$ cat config.mk
export PLATFORM = ihp-sg13g2
export DESIGN_NAME = nes_pad_poller
export DESIGN_NICKNAME = d
export VERILOG_FILES = /design/src/rtl/nes_pad_pkg.sv /design/src/rtl/nes_pad_poller_sync.sv /design/src/rtl/nes_pad_poller.sv
export SDC_FILE = /design/constraint.sdc
export NUM_CORES = 1
export LEC_CHECK = 0
export BUFFER_PORTS_ARGS = -buffer_cell sg13g2_buf_2
export CAP_MARGIN = 25
export CORE_ASPECT_RATIO = 0.5
export CORE_UTILIZATION = 55
export CTS_BUF_LIST = sg13g2_buf_16
export DETAILED_ROUTE_END_ITERATION = 6
export GPL_ROUTABILITY_DRIVEN = 0
export PLACE_DENSITY = 0.73
export REMOVE_ABC_BUFFERS = 1
export SKIP_LAST_GASP = 1
export SYNTH_ARGS = -nofsm -noshare
export SYNTH_HDL_FRONTEND = slang
export SYNTH_SLANG_ARGS = --single-unit
export TNS_END_PERCENT = 1
$ cat constraint.sdc
create_clock -name clk -period 2.5 [get_ports clk]
set_clock_uncertainty 0.2 [all_clocks]
set_input_delay 0.5 -clock clk [delete_from_list [all_inputs] [get_ports clk]]
set_output_delay 0.5 -clock clk [all_outputs]
set_load 0.05 [all_outputs]
$ cat src/rtl/nes_pad_pkg.sv
// Shared types for the NES controller-port poller and the memory mapper's $4016 logic.
package nes_pad_pkg;

  typedef enum logic [2:0] {
    IDLE   = 3'd0,
    LATCH  = 3'd1,
    SETTLE = 3'd2,
    CLK_HI = 3'd3,
    CLK_LO = 3'd4,
    DONE   = 3'd5
  } state_t;

  // Bit positions inside keystates; the pad shifts A out first, so A lands in the MSB.
  localparam int BTN_A      = 7;
  localparam int BTN_B      = 6;
  localparam int BTN_SELECT = 5;
  localparam int BTN_START  = 4;
  localparam int BTN_UP     = 3;
  localparam int BTN_DOWN   = 2;
  localparam int BTN_LEFT   = 1;
  localparam int BTN_RIGHT  = 0;

  function automatic int max2(input int a, input int b);
    return (a > b) ? a : b;
  endfunction

endpackage

$ cat src/rtl/nes_pad_poller_sync.sv
// Two-flop synchronizer for the asynchronous pad data line; reset value is selectable.
module sync_2ff #(
  parameter logic RESET_VAL = 1'b1
) (
  input  logic clk,
  input  logic reset,
  input  logic d,
  output logic q
);

  logic meta;

  always_ff @(posedge clk) begin
    if (reset) begin
      meta <= RESET_VAL;
      q    <= RESET_VAL;
    end else begin
      meta <= d;
      q    <= meta;
    end
  end

endmodule

$ cat src/rtl/nes_pad_poller.sv
// Polls a CD4021-based NES pad over latch/clock/data and presents the 8 button bits.
module nes_pad_poller
  import nes_pad_pkg::*;
#(
  parameter int LATCH_CYC = 600,
  parameter int HALF_CYC  = 300,
  parameter int POLL_CYC  = 833333
) (
  input  logic       clk,
  input  logic       reset,
  input  logic       pad_data,
  output logic       pad_latch,
  output logic       pad_clk,
  output logic [7:0] keystates,
  output logic       valid,
  output logic       busy,
  output state_t     state
);

  localparam int PW = $clog2(max2(LATCH_CYC, HALF_CYC));
  localparam int TW = (POLL_CYC > 1) ? $clog2(POLL_CYC) : 1;
  localparam logic [PW-1:0] LATCH_LAST = PW'(LATCH_CYC - 1);
  localparam logic [PW-1:0] HALF_LAST  = PW'(HALF_CYC - 1);
  localparam logic [TW-1:0] TIMER_LOAD = TW'(POLL_CYC - 1);

  logic          sync_data;
  logic [PW-1:0] phase;
  logic [2:0]    bit_cnt;
  logic [TW-1:0] timer;
  logic [7:0]    shreg;

  sync_2ff #(.RESET_VAL(1'b1)) u_sync (
    .clk   (clk),
    .reset (reset),
    .d     (pad_data),
    .q     (sync_data)
  );

  always_ff @(posedge clk) begin
    if (reset) begin
      state     <= IDLE;
      pad_latch <= 1'b0;
      pad_clk   <= 1'b0;
      keystates <= 8'h00;
      valid     <= 1'b0;
      busy      <= 1'b0;
      phase     <= '0;
      bit_cnt   <= '0;
      timer     <= '0;
      shreg     <= '0;
    end else begin
      valid <= 1'b0;
      // Free-running poll period; it keeps counting through the frame so start-to-start is fixed.
      if (timer != '0) timer <= timer - TW'(1);
      case (state)
        IDLE: begin
          if (timer == '0) begin
            timer     <= TIMER_LOAD;
            state     <= LATCH;
            pad_latch <= 1'b1;
            busy      <= 1'b1;
            phase     <= '0;
            bit_cnt   <= '0;
          end
        end
        LATCH: begin
          if (phase == LATCH_LAST) begin
            phase     <= '0;
            pad_latch <= 1'b0;
            state     <= SETTLE;
          end else begin
            phase <= phase + PW'(1);
          end
        end
        SETTLE: begin
          if (phase == HALF_LAST) begin
            phase   <= '0;
            shreg   <= {shreg[6:0], ~sync_data};
            bit_cnt <= 3'd1;
            pad_clk <= 1'b1;
            state   <= CLK_HI;
          end else begin
            phase <= phase + PW'(1);
          end
        end
        CLK_HI: begin
          if (phase == HALF_LAST) begin
            phase   <= '0;
            pad_clk <= 1'b0;
            state   <= CLK_LO;
          end else begin
            phase <= phase + PW'(1);
          end
        end
        CLK_LO: begin
          if (phase == HALF_LAST) begin
            phase <= '0;
            shreg <= {shreg[6:0], ~sync_data};
            // bit_cnt holds bits already captured; 7 means this shift is the eighth.
            if (bit_cnt == 3'd7) begin
              state <= DONE;
            end else begin
              bit_cnt <= bit_cnt + 3'd1;
              pad_clk <= 1'b1;
              state   <= CLK_HI;
            end
          end else begin
            phase <= phase + PW'(1);
          end
        end
        DONE: begin
          keystates <= shreg;
          valid     <= 1'b1;
          busy      <= 1'b0;
          state     <= IDLE;
        end
        default: state <= IDLE;
      endcase
    end
  end

endmodule

==> flow_summary_export.csv, run 1 <==
group,metric,value,unit
status,status,"finished, violations left",
status,violations,"fanout limit",
sta,slew_viol_final,0,
finish,diodes,0,
floorplan,die_area,0.0186,sq mm
finish,regArea,0.00284,sq mm
worst_setup_path,crit_path_start_kind,"flop",
cts,root_buffer,"buf_16",
worst_setup_path,path_max_fanout,8,
sta,rsz0062_at_grt,"false",
sta,hold_viol_final,0,
synth,synth_cells,339,
sta,max_freq,0.572,GHz
global_routing,grt_pass1_wl,15.3,mm
cts,cts_setup_buffers,0,
synth,ys_ff_latch,58,
cts,ctsResizeCount,0,
sta,drv_fanout,1,
drt,drt_wl_total,9.13,mm
cts,clockBufferDepth,2,
power,power_density,531,mW/mm^2
sta,fin_crit,1.75,ns
power,vdd_ir_drop_max,10.1,mV
drt,post_drt_wl_per_cell,20.8,um
cts,cts_max_level,4,
worst_hold_path,hp-class,"flop to flop",
synth,ys.warnings.count,1,
global_routing,grt_use_total,0.0721,
finish,area_growth_syn_to_layout,24.8,%
synth,avgSynthCellArea,16.1,sq um
cts,cts_buffers,17,
global_routing,gr-total-overflow,0,
floorplan,coreArea,0.00957,sq mm
finish,nFillCells,456,
worst_setup_path,critPathCaptureType,"flop",
sta,max_slew_margin,0.865,
cts,cts_hold_buf,0,
finish,drive_above_1_share,0.0959,
worst_setup_path,critical_path_class,"flop to flop",
floorplan,row_count,18,
sta,worst_pin_slew,0.338,ns
drt,ant_nets,0,
drt,num_vias,2578,
cts,clkSlewWorstSetupHoldPaths,0.02,ns
worst_setup_path,path_cells,"or4_1 -> nor3_2 -> nand3_1 -> nor2b_1 -> a21o_1 -> buf_1 -> nor2_1",
finish,final_cell_mix,"58 x dfrbpq_1, 58 x tiehi, 47 x a21oi_1, 44 x nand2_1, 34 x nor2_1",
placed_design,port_buffers,17,
placed_design,place_hpwl,6.69,mm
finish,layout.nets,437,
synth,synth_top_area_cell,"dfrbpq_1",
drt,routed_via_density,5.89,
worst_setup_path,cp.required,2.38,ns
power,p_leak,211,nW
global_routing,antenna_found_initial,0,
sta,setup_viol,0,
cts,cts_tree,"built",
floorplan,nWellTaps,0,
cts,clock_latency,0.21,ns
drt,drtIter0Drc,186,
sta,finalSetupTns,0,ns
drt,drcViolationCount,0,
worst_setup_path,cpPeakStageDelay,0.33,ns
global_routing,grt_max_degree,17,
synth,synth_top_area_share,0.519,
synth,netlist_area,0.00547,sq mm
finish,multiInputGateArea,0.00247,sq mm
power,total_power,3.63,mW
synth,synth_cell_types,34,
worst_setup_path,crit_slowest_cell,"or4_1",
floorplan,start_util,0.572,
global_routing,grt_pass1_vias,2499,
drt,drt_pass1_iterations,4,
synth,yosysSeqAreaShare,0.519,
flow_run,max_cap_viol_count,0,
floorplan,die_width,176,um
synth,yosys-top-cells-area,"dfrbpq_1 52%, a21oi_1 7.8%, nand2_1 5.8%",
floorplan,die_h,106,um
worst_setup_path,crit_arrival,1.63,ns
floorplan,io_pins,18,
sta,period_share,0.700,
cts,cts_sinks,58,
synth_stat cells (all sizes together):
cell type,number
dfrbpq,58
a21oi,47
nand2,45
nor2,36
o21ai,30
buf,13
nor3,12
nand2b,11
nor2b,11
and2,8
nand3,7
nor4,7
or2,7
xor2,7
a21o,6
inv,6
nand3b,4
nand4,4
or3,4
xnor2,4
or4,3
a221oi,2
and3,2
and4,2
mux2,2
tiehi,1
metrics by stage:
stage / hold WS (ns) / util / setup WS [ns] / instance area, sq um / instances
after floorplan: 0.0664 / - / 0.970 / 5760 / 383
after global placement: 0.0706 / 0.630 / 0.870 / 6030 / 415
after detailed placement: 0.0708 / 0.630 / 0.785 / 6030 / 415
after CTS: 0.0717 / 0.714 / 0.773 / 6830 / 438
after global routing: 0.0918 / 0.714 / 0.664 / 6830 / 438
final: 0.0770 / 0.714 / 0.751 / 6830 / 438
final cells by class:
type | count | share of cell area
Clock buffer | 17 | 0.113
Clock inverter | 6 | 0.00478
Inverter | 6 | 0.00478
Multi-Input combinational cell | 261 | 0.361
Sequential cell | 58 | 0.416
Tie cell | 58 | 0.0616
Timing Repair Buffer | 32 | 0.0385
final timing paths:
path / slack [ns] / to / startpoint / cells after the start
hold reg to reg: 0.08 / u_sync.q$_SDFF_PP1_ / u_sync.meta$_SDFF_PP1_ / 1
setup reg to reg: 0.75 / timer[5]$_SDFF_PP0_ / timer[0]$_SDFF_PP0_ / 7
setup / recovery: 0.75 / timer[5]$_SDFF_PP0_ / timer[0]$_SDFF_PP0_ / 7
hold / removal: 0.08 / u_sync.q$_SDFF_PP1_ / u_sync.meta$_SDFF_PP1_ / 1
cell families (layout without fill, tap and decap cells):
logic type	Yosys count	in the layout	synth area share
AO/OA/AOI/OAI	85	85	0.147
other	1	58	0.00133
XOR/XNOR	11	11	0.0292
multiplexers	2	2	0.00663
AND/OR/NAND/NOR	163	163	0.268
flip-flops	58	58	0.519
buffers and inverters	19	61	0.0282
where the power goes:
part	switching (mW)	internal, mW
logic	0.415	0.275
clock network	0.356	0.985
registers	0.0944	1.50
state kept, by name, indices dropped and copies added, names as in the netlist:
name	cells
pad_clk	1
keystates	8
valid	1
bit_cnt	3
timer	20
phase	10
u_sync.q	1
u_sync.meta	1
state	3
shreg	8
pad_latch	1
busy	1
layer usage:
metal | wire length [um] | part of all wire | global-route usage
Metal5 | 0 | 0 | 0
Metal4 | 213 | 0.023 | 0.00127
Metal3 | 3800 | 0.42 | 0.104
Metal2 | 5110 | 0.56 | 0.196
worst max-delay path: cells and delay by family (launching register included):
kind,cells,cell delay (ns)
AOI/OAI and AO/OA,1,0.15
buffers and inverters,1,0.18
DFF,1,0.21
and+or+nand+nor,5,0.88
No activity file was read; power rests on OpenSTA's default activity.
==> inputs of run 2 (changes only) <==
--- a/config.mk
+++ b/config.mk
@@ -5,14 +5,15 @@
 export SDC_FILE = /design/constraint.sdc
 export NUM_CORES = 1
 export LEC_CHECK = 0
+export ABC_AREA = 1
 export BUFFER_PORTS_ARGS = -buffer_cell sg13g2_buf_2
 export CAP_MARGIN = 25
 export CORE_ASPECT_RATIO = 0.5
-export CORE_UTILIZATION = 55
+export CORE_UTILIZATION = 54
 export CTS_BUF_LIST = sg13g2_buf_16
 export DETAILED_ROUTE_END_ITERATION = 6
 export GPL_ROUTABILITY_DRIVEN = 0
-export PLACE_DENSITY = 0.73
+export PLACE_DENSITY = 0.75
 export REMOVE_ABC_BUFFERS = 1
 export SKIP_LAST_GASP = 1
 export SYNTH_ARGS = -nofsm -noshare
==> constraint.sdc (replaced) <==
create_clock -name clk -period 1.55 [get_ports clk]
set_clock_uncertainty 0.2 [all_clocks]
set_input_delay 0.31 -clock clk [delete_from_list [all_inputs] [get_ports clk]]
set_output_delay 0.31 -clock clk [all_outputs]
set_load 0.05 [all_outputs]
==> run 2 against run 1 <==
The flow finishes with violations (fanout limit, setup timing). Combinational power grew to 2.6 times the previous value. Fmax is 8.8% lower. Sequential cell count stayed put. Cell area is 2.7% higher. Core utilization is 2.9 points higher. Global-route usage is 0.20 points lower. Count of clock-buffer cells in the layout stayed put. Worst setup slack worse by 1.1 ns. Highest routed layer unchanged.
==> flow_summary_export.csv, run 2 <==
group,metric,value,unit
finish,area_growth_syn_to_layout,34.4,%
placed_design,port_buffers,17,
cts,root_buffer,"buf_16",
floorplan,coreArea,0.00944,sq mm
synth,ys_ff_latch,58,
drt,routed_via_density,5.16,
floorplan,row_count,18,
cts,cts_sinks,58,
floorplan,die_width,174,um
floorplan,die_area,0.0182,sq mm
sta,slew_viol_final,0,
finish,final_cell_mix,"63 x inv_1, 58 x dfrbpq_1, 58 x tiehi, 57 x nand2_1, 51 x nor2_1",
finish,max_flop_register,"timer",
floorplan,nWellTaps,0,
floorplan,io_pins,18,
sta,period_share,1.24,
drt,wl_metal4,235,um
finish,layout.nets,499,
cts,cts_tree,"built",
sta,worst_pin_slew,0.214,ns
drt,ant_nets,0,
drt,drtIter0Drc,110,
drt,num_vias,2580,
power,seqPwrFrac,0.412,
drt,drt_wl_total,8.50,mm
worst_setup_path,critPathTopFamily,"simple AND/OR/NAND/NOR gates",
floorplan,die_h,105,um
global_routing,grt_use_total,0.0701,
drt,drt_pass1_iterations,4,
global_routing,antenna_found_initial,0,
global_routing,gr-total-overflow,0,
worst_setup_path,path_buf_inv,1,
synth,yosysMostFrequentCell,"dfrbpq_1",
global_routing,grt_pass1_vias,2585,
synth,synthFlopType,"dfrbpq_1",
worst_setup_path,crit_slowest_cell,"dfrbpq_1",
finish,drive_above_1_share,0.104,
drt,wl_metal3,3.44,mm
synth,synth_cells,359,
power,switching_share,0.270,
cts,clockBufferDepth,2,
status,violations,"fanout limit, setup timing",
worst_setup_path,path_cells,"nor2_2 -> nand4_1 -> nor3_2 -> nand4_1 -> nor3_2 -> nand4_1 -> nor3_2 -> nand3_1 -> nand2_2 -> buf_4 -> and2_1 -> nor2_1 -> nor2_1",
placed_design,dp_slack,-0.414,ns
power,vdd_ir_drop_max,21.2,mV
worst_setup_path,critical_path_class,"flop to flop",
drt,post_drt_wl_per_cell,17.0,um
synth,avgSynthCellArea,14.5,sq um
cts,clkSlewWorstSetupHoldPaths,0.02,ns
sta,fin_crit,1.92,ns
sta,drv_fanout,1,
sta,hold_viol_final,0,
finish,final_util,0.743,
worst_hold_path,hp-class,"input port to flop",
finish,diodes,0,
placed_design,dpl_cell_area,0.00615,sq mm
worst_setup_path,crit_arrival,1.81,ns
cts,cts_max_level,4,
power,power_density,952,mW/mm^2
power,switchingPower,1.81,mW
finish,layout_commonest_cell,"inv_1",
synth,synth_top_area_share,0.545,
synth,yosysSeqAreaShare,0.545,
sta,max_slew_margin,0.915,
placed_design,place_hpwl,6.29,mm
status,status,"finished, violations left",
worst_setup_path,path_max_fanout,8,
power,power_frac_comb,0.265,
worst_setup_path,critPathCaptureType,"flop",
floorplan,start_util,0.553,
power,p_leak,202,nW
sta,max_freq,0.521,GHz
flow_run,max_cap_viol_count,0,
global_routing,grt_pass1_wl,14.6,mm
synth,synth_commonest_cells,"58 x dfrbpq_1, 57 x inv_1, 57 x nand2_1, 51 x nor2_1, 43 x a21oi_1",
synth,synth_top_area_cell,"dfrbpq_1",
drt,routed.top_layer,"Metal4",
cts,clock_latency,0.22,ns
sta,layout_setup_ws,-0.368,ns
cts,cts_buffers,17,
synth,synth_cell_types,24,
power,power_frac_clock,0.322,
drt,drcViolationCount,0,
sta,rsz0062_at_grt,"true",
worst_setup_path,cp.required,1.45,ns
finish,top_regs,"timer x20, phase x10",
synth,ys.warnings.count,1,
synth,netlist_area,0.00522,sq mm
sta,setup_viol,38,
drt,wl_metal2,4.82,mm
global_routing,grt_max_degree,17,
finish,finalInstanceArea,0.00701,sq mm
worst_setup_path,crit_path_start_kind,"flop",
power,p_int,4.87,mW
synth,yosys-top-cells-area,"dfrbpq_1 54%, nand2_1 7.9%, a21oi_1 7.5%",
finish,largest_register_ffs,20,
worst_setup_path,cpPeakStageDelay,0.18,ns
[run 2: cell types whose count changed after synthesis, sizes merged, moves of 14 or more]
cell   previous run  this run
nand3             7        21
nor2             36        52
inv               6        58
nand2            45        59
[run 2: worst paths after layout]
| check | slack (ns) | endpoint | start | cells after the start |
|---|---|---|---|---|
| worst max-delay path | -0.37 | state[1]$_SDFFE_PP0P_ | timer[0]$_SDFF_PP0_ | 13 |
| worst min-delay path | 0.06 | timer[19]$_SDFF_PP0_ | reset | 2 |
| worst max register to register | -0.37 | state[1]$_SDFFE_PP0P_ | timer[0]$_SDFF_PP0_ | 13 |
| worst min register to register | 0.07 | u_sync.q$_SDFF_PP1_ | u_sync.meta$_SDFF_PP1_ | 1 |
[run 2: final cells by class]
class | count | area [sq um]
flip-flops and latches | 58 | 2840
fillers | 420 | 2430
multi-input cells | 234 | 1990
clock buffers | 17 | 771
repair buffers | 69 | 635
tie cells | 58 | 421
inverters | 58 | 318
clock inverters | 6 | 32.7
[run 2: power groups by stage]
stage / Sequential, mW / Clock [mW] / Combinational (mW)
2_1_floorplan: 2.86 / 0 / 1.03
3_3_place_gp: 2.76 / 0 / 1.61
3_5_place_dp: 2.77 / 0 / 1.68
4_1_cts: 2.76 / 2.18 / 1.76
5_1_grt: 2.78 / 2.26 / 1.99
6_report: 2.75 / 2.15 / 1.77
[run 2: routing by layer]
metal | vias to the layer above | global-route usage
Metal1 | 1413 | -
Metal2 | 1118 | 0.184
Metal3 | 49 | 0.105
Metal4 | 0 | 0.00286
Metal5 | - | 0
[run 2: logic make-up after synthesis]
| group | after synthesis | synth area share |
|---|---|---|
| AND/OR/NAND/NOR | 162 | 0.252 |
| AO/OA/AOI/OAI | 68 | 0.118 |
| buffers and inverters | 66 | 0.0723 |
| flip-flops | 58 | 0.545 |
| XOR/XNOR | 4 | 0.0111 |
| other | 1 | 0.00139 |
[run 2: repair_timing]
| item | CTS | global route |
|---|---|---|
| hold buffers | 0 | 1 |
| setup endpoints to repair | 38 | 42 |
| setup buffers | 2 | 1 |
| hold endpoints to repair | 0 | 1 |
| pin swaps | 3 | 3 |
| resized for setup | 2 | 0 |
[run 2: metrics by stage]
step | power [mW] | TNS, ns | hold slack, ns | instances
CTS | 6.69 | -13.01 | 0.0411 | 498
global placement | 4.37 | -10.50 | 0.0558 | 473
global route | 7.03 | -18.95 | 0.0164 | 500
detailed placement | 4.45 | -12.10 | 0.0673 | 473
floorplan | 3.89 | -18.24 | 0.0526 | 408
finish | 6.68 | -12.19 | 0.0574 | 500
==> inputs of run 3 (changes only) <==
--- a/config.mk
+++ b/config.mk
@@ -9,6 +9,7 @@
 export BUFFER_PORTS_ARGS = -buffer_cell sg13g2_buf_2
 export CAP_MARGIN = 25
 export CORE_ASPECT_RATIO = 0.5
+export CORE_MARGIN = 22
 export CORE_UTILIZATION = 54
 export CTS_BUF_LIST = sg13g2_buf_16
 export DETAILED_ROUTE_END_ITERATION = 6
@@ -18,5 +19,6 @@
 export SKIP_LAST_GASP = 1
 export SYNTH_ARGS = -nofsm -noshare
 export SYNTH_HDL_FRONTEND = slang
+export SYNTH_HIERARCHICAL = 1
 export SYNTH_SLANG_ARGS = --single-unit
 export TNS_END_PERCENT = 1
==> run 3 against run 2 <==
The flow still finishes with violations (fanout limit, setup timing). Via count fell by 2.5%. Non-clock buffer count down 8. Worst hold slack improved by 0.0035 ns. Worst setup slack improved by 0.17 ns. Count of clock-buffer cells in the layout did not move. Sequential share of layout area grew 0.36 points. Register-to-register slack improved by 0.17 ns. Critical path type unchanged. Critical endpoint is now state[0]$_SDFFE_PP0P_. Largest cell class unchanged. Highest routed layer unchanged.
==> flow_summary_export.csv, run 3 <==
group,metric,value,unit
status,status,"finished, violations left",
status,violations,"fanout limit, setup timing",
placed_design,place_inst,467,
power,p_int,5.06,mW
finish,finalInstanceArea,0.00695,sq mm
global_routing,grt_max_degree,17,
drt,num_vias,2515,
worst_setup_path,path_max_fanout,8,
global_routing,gr-total-overflow,0,
worst_setup_path,critical_path_class,"flop to flop",
power,total_power,7.13,mW
sta,max_freq,0.572,GHz
finish,drive_above_1_share,0.110,
floorplan,die_h,114,um
placed_design,dp_slack,-0.102,ns
flow_run,max_cap_viol_count,0,
power,power_frac_clock,0.302,
drt,drt_pass1_iterations,4,
cts,cts_sinks,58,
drt,drt_wl_total,8.86,mm
sta,finalSetupTns,-3.99,ns
power,power_frac_comb,0.303,
sta,fin_crit,1.75,ns
worst_hold_path,hp-class,"input port to flop",
placed_design,port_buffers,17,
synth,synth_commonest_cells,"58 x dfrbpq_1, 58 x nor2_1, 51 x inv_1, 48 x nand2_1, 41 x a21oi_1",
worst_setup_path,critPathCaptureType,"flop",
floorplan,die_width,184,um
cts,cts_buffers,17,
sta,hold_viol_final,0,
power,p_leak,204,nW
sta,worst_pin_slew,0.285,ns
worst_setup_path,crit_slowest_cell,"nand4_1",
cts,cts_hold_buf,0,
power,seqPwrFrac,0.395,
finish,nFillCells,447,
placed_design,place_hpwl,6.61,mm
power,switching_share,0.290,
synth,avgSynthCellArea,14.7,sq um
global_routing,antenna_found_initial,0,
synth,ys.warnings.count,4,
placed_design,dpl_cell_area,0.00614,sq mm
power,switchingPower,2.07,mW
floorplan,nWellTaps,0,
synth,yosys-top-cells-area,"dfrbpq_1 54%, nor2_1 7.9%, a21oi_1 7.0%",
drt,routed_via_density,5.12,
cts,ctsResizeCount,0,
sta,setup_viol,37,
cts,clock_latency,0.21,ns
drt,drtIter0Drc,133,
cts,clockBufferDepth,2,
worst_setup_path,crit_path_start_kind,"flop",
sta,rsz0062_at_grt,"true",
power,vdd_ir_drop_max,27.8,mV
floorplan,row_count,18,
synth,synth_top_area_cell,"dfrbpq_1",
finish,diodes,0,
drt,ant_nets,0,
sta,drv_fanout,1,
sta,layout_setup_ws,-0.199,ns
synth,yosysSeqAreaShare,0.536,
synth,netlist_area,0.00530,sq mm
worst_setup_path,cpPeakStageDelay,0.19,ns
worst_setup_path,crit_arrival,1.64,ns
cts,cts_max_level,4,
finish,largest_register_ffs,20,
sta,period_share,1.13,
synth,ys_ff_latch,58,
floorplan,coreArea,0.00950,sq mm
synth,synth_cell_types,29,
floorplan,start_util,0.558,
synth,synthFlopType,"dfrbpq_1",
sta,slew_viol_final,0,
global_routing,grt_use_total,0.0622,
cts,cts_tree,"built",
power,power_density,1030,mW/mm^2
worst_setup_path,cp.required,1.44,ns
finish,layout.nets,490,
global_routing,grt_pass1_vias,2573,
floorplan,io_pins,18,
floorplan,die_area,0.0210,sq mm
drt,drcViolationCount,0,
finish,max_flop_register,"timer",
finish,final_cell_mix,"58 x nor2_1, 58 x dfrbpq_1, 58 x tiehi, 57 x inv_1, 48 x nand2_1",
global_routing,grt_pass1_wl,15.0,mm
drt,post_drt_wl_per_cell,18.1,um
cts,root_buffer,"buf_16",
cts,clkSlewWorstSetupHoldPaths,0.02,ns
finish,layout.cells.non_filler,491,
sta,max_slew_margin,0.886,
worst_setup_path,path_cells,"nor2_2 -> nand3_1 -> nor4_2 -> nand4_1 -> nor3_2 -> nand4_1 -> buf_4 -> nand2_2 -> buf_8 -> and2_1 -> nor2_1 -> nor2_1",
synth,synth_cells,360,
finish,area_growth_syn_to_layout,31.1,%
synth,synth_top_area_share,0.536,
finish,top_regs,"timer x20, phase x10",
-- run 3: power by group through the flow --
stage | sequential [mW] | combinational (mW) | clock, mW
after global placement | 2.81 | 2.03 | 0
after global routing | 2.85 | 2.43 | 2.24
after CTS | 2.82 | 2.14 | 2.18
after detailed placement | 2.83 | 2.09 | 0
final | 2.82 | 2.16 | 2.15
after floorplan | 2.93 | 1.27 | 0
-- run 3: cell families (layout without fill, tap and decap cells) --
family,count (synthesis),in the layout,synth area share
flops,58,58,0.536
simple gates,163,163,0.252
other cells,2,58,0.00274
xor+xnor,5,5,0.0137
compound gates,69,69,0.119
buf+inv,63,138,0.0760
-- run 3: final timing paths --
path	from	endpoint	slack, ns	cells after the start
worst min-delay path	pad_data	u_sync/meta$_SDFF_PP1_	0.06	3
worst max register to register	timer[0]$_SDFF_PP0_	state[0]$_SDFFE_PP0P_	-0.20	12
worst max-delay path	timer[0]$_SDFF_PP0_	state[0]$_SDFFE_PP0P_	-0.20	12
worst min register to register	u_sync/meta$_SDFF_PP1_	u_sync/q$_SDFF_PP1_	0.07	2
-- run 3: per-layer routing --
metal	global-route usage	up-vias	wire length, um
Metal1	-	1402	-
Metal4	0	0	172
Metal2	0.167	1079	5270
Metal5	0	-	0
Metal3	0.0925	34	3420
-- run 3: what timing repair did --
action                     in CTS  in global routing
pin swaps                       0                  1
setup endpoints to repair      34                 39
setup buffers                   0                  1
-- run 3: cell type report --
cell class,count,area (sq um),area share
sequential,58,2840,0.409
multi-input combinational,237,2040,0.294
clock buffer,17,771,0.111
timing repair buffer,61,539,0.0775
tie,58,421,0.0606
inverter,54,303,0.0436
clock inverter,6,32.7,0.00470
-- run 3: per-stage QoR --
step | util | hold slack [ns]
floorplan | - | 0.0501
global placement | 0.646 | 0.0557
detailed placement | 0.646 | 0.0626
CTS | 0.730 | 0.0456
global route | 0.731 | 0.0508
finish | 0.731 | 0.0610
-- run 3: worst max-delay path: cells and delay by family, from the launching register on --
kind / cells / cell delay [ns]
DFF: 1 / 0.18
buffers and inverters: 2 / 0.21
and+or+nand+nor: 10 / 1.04
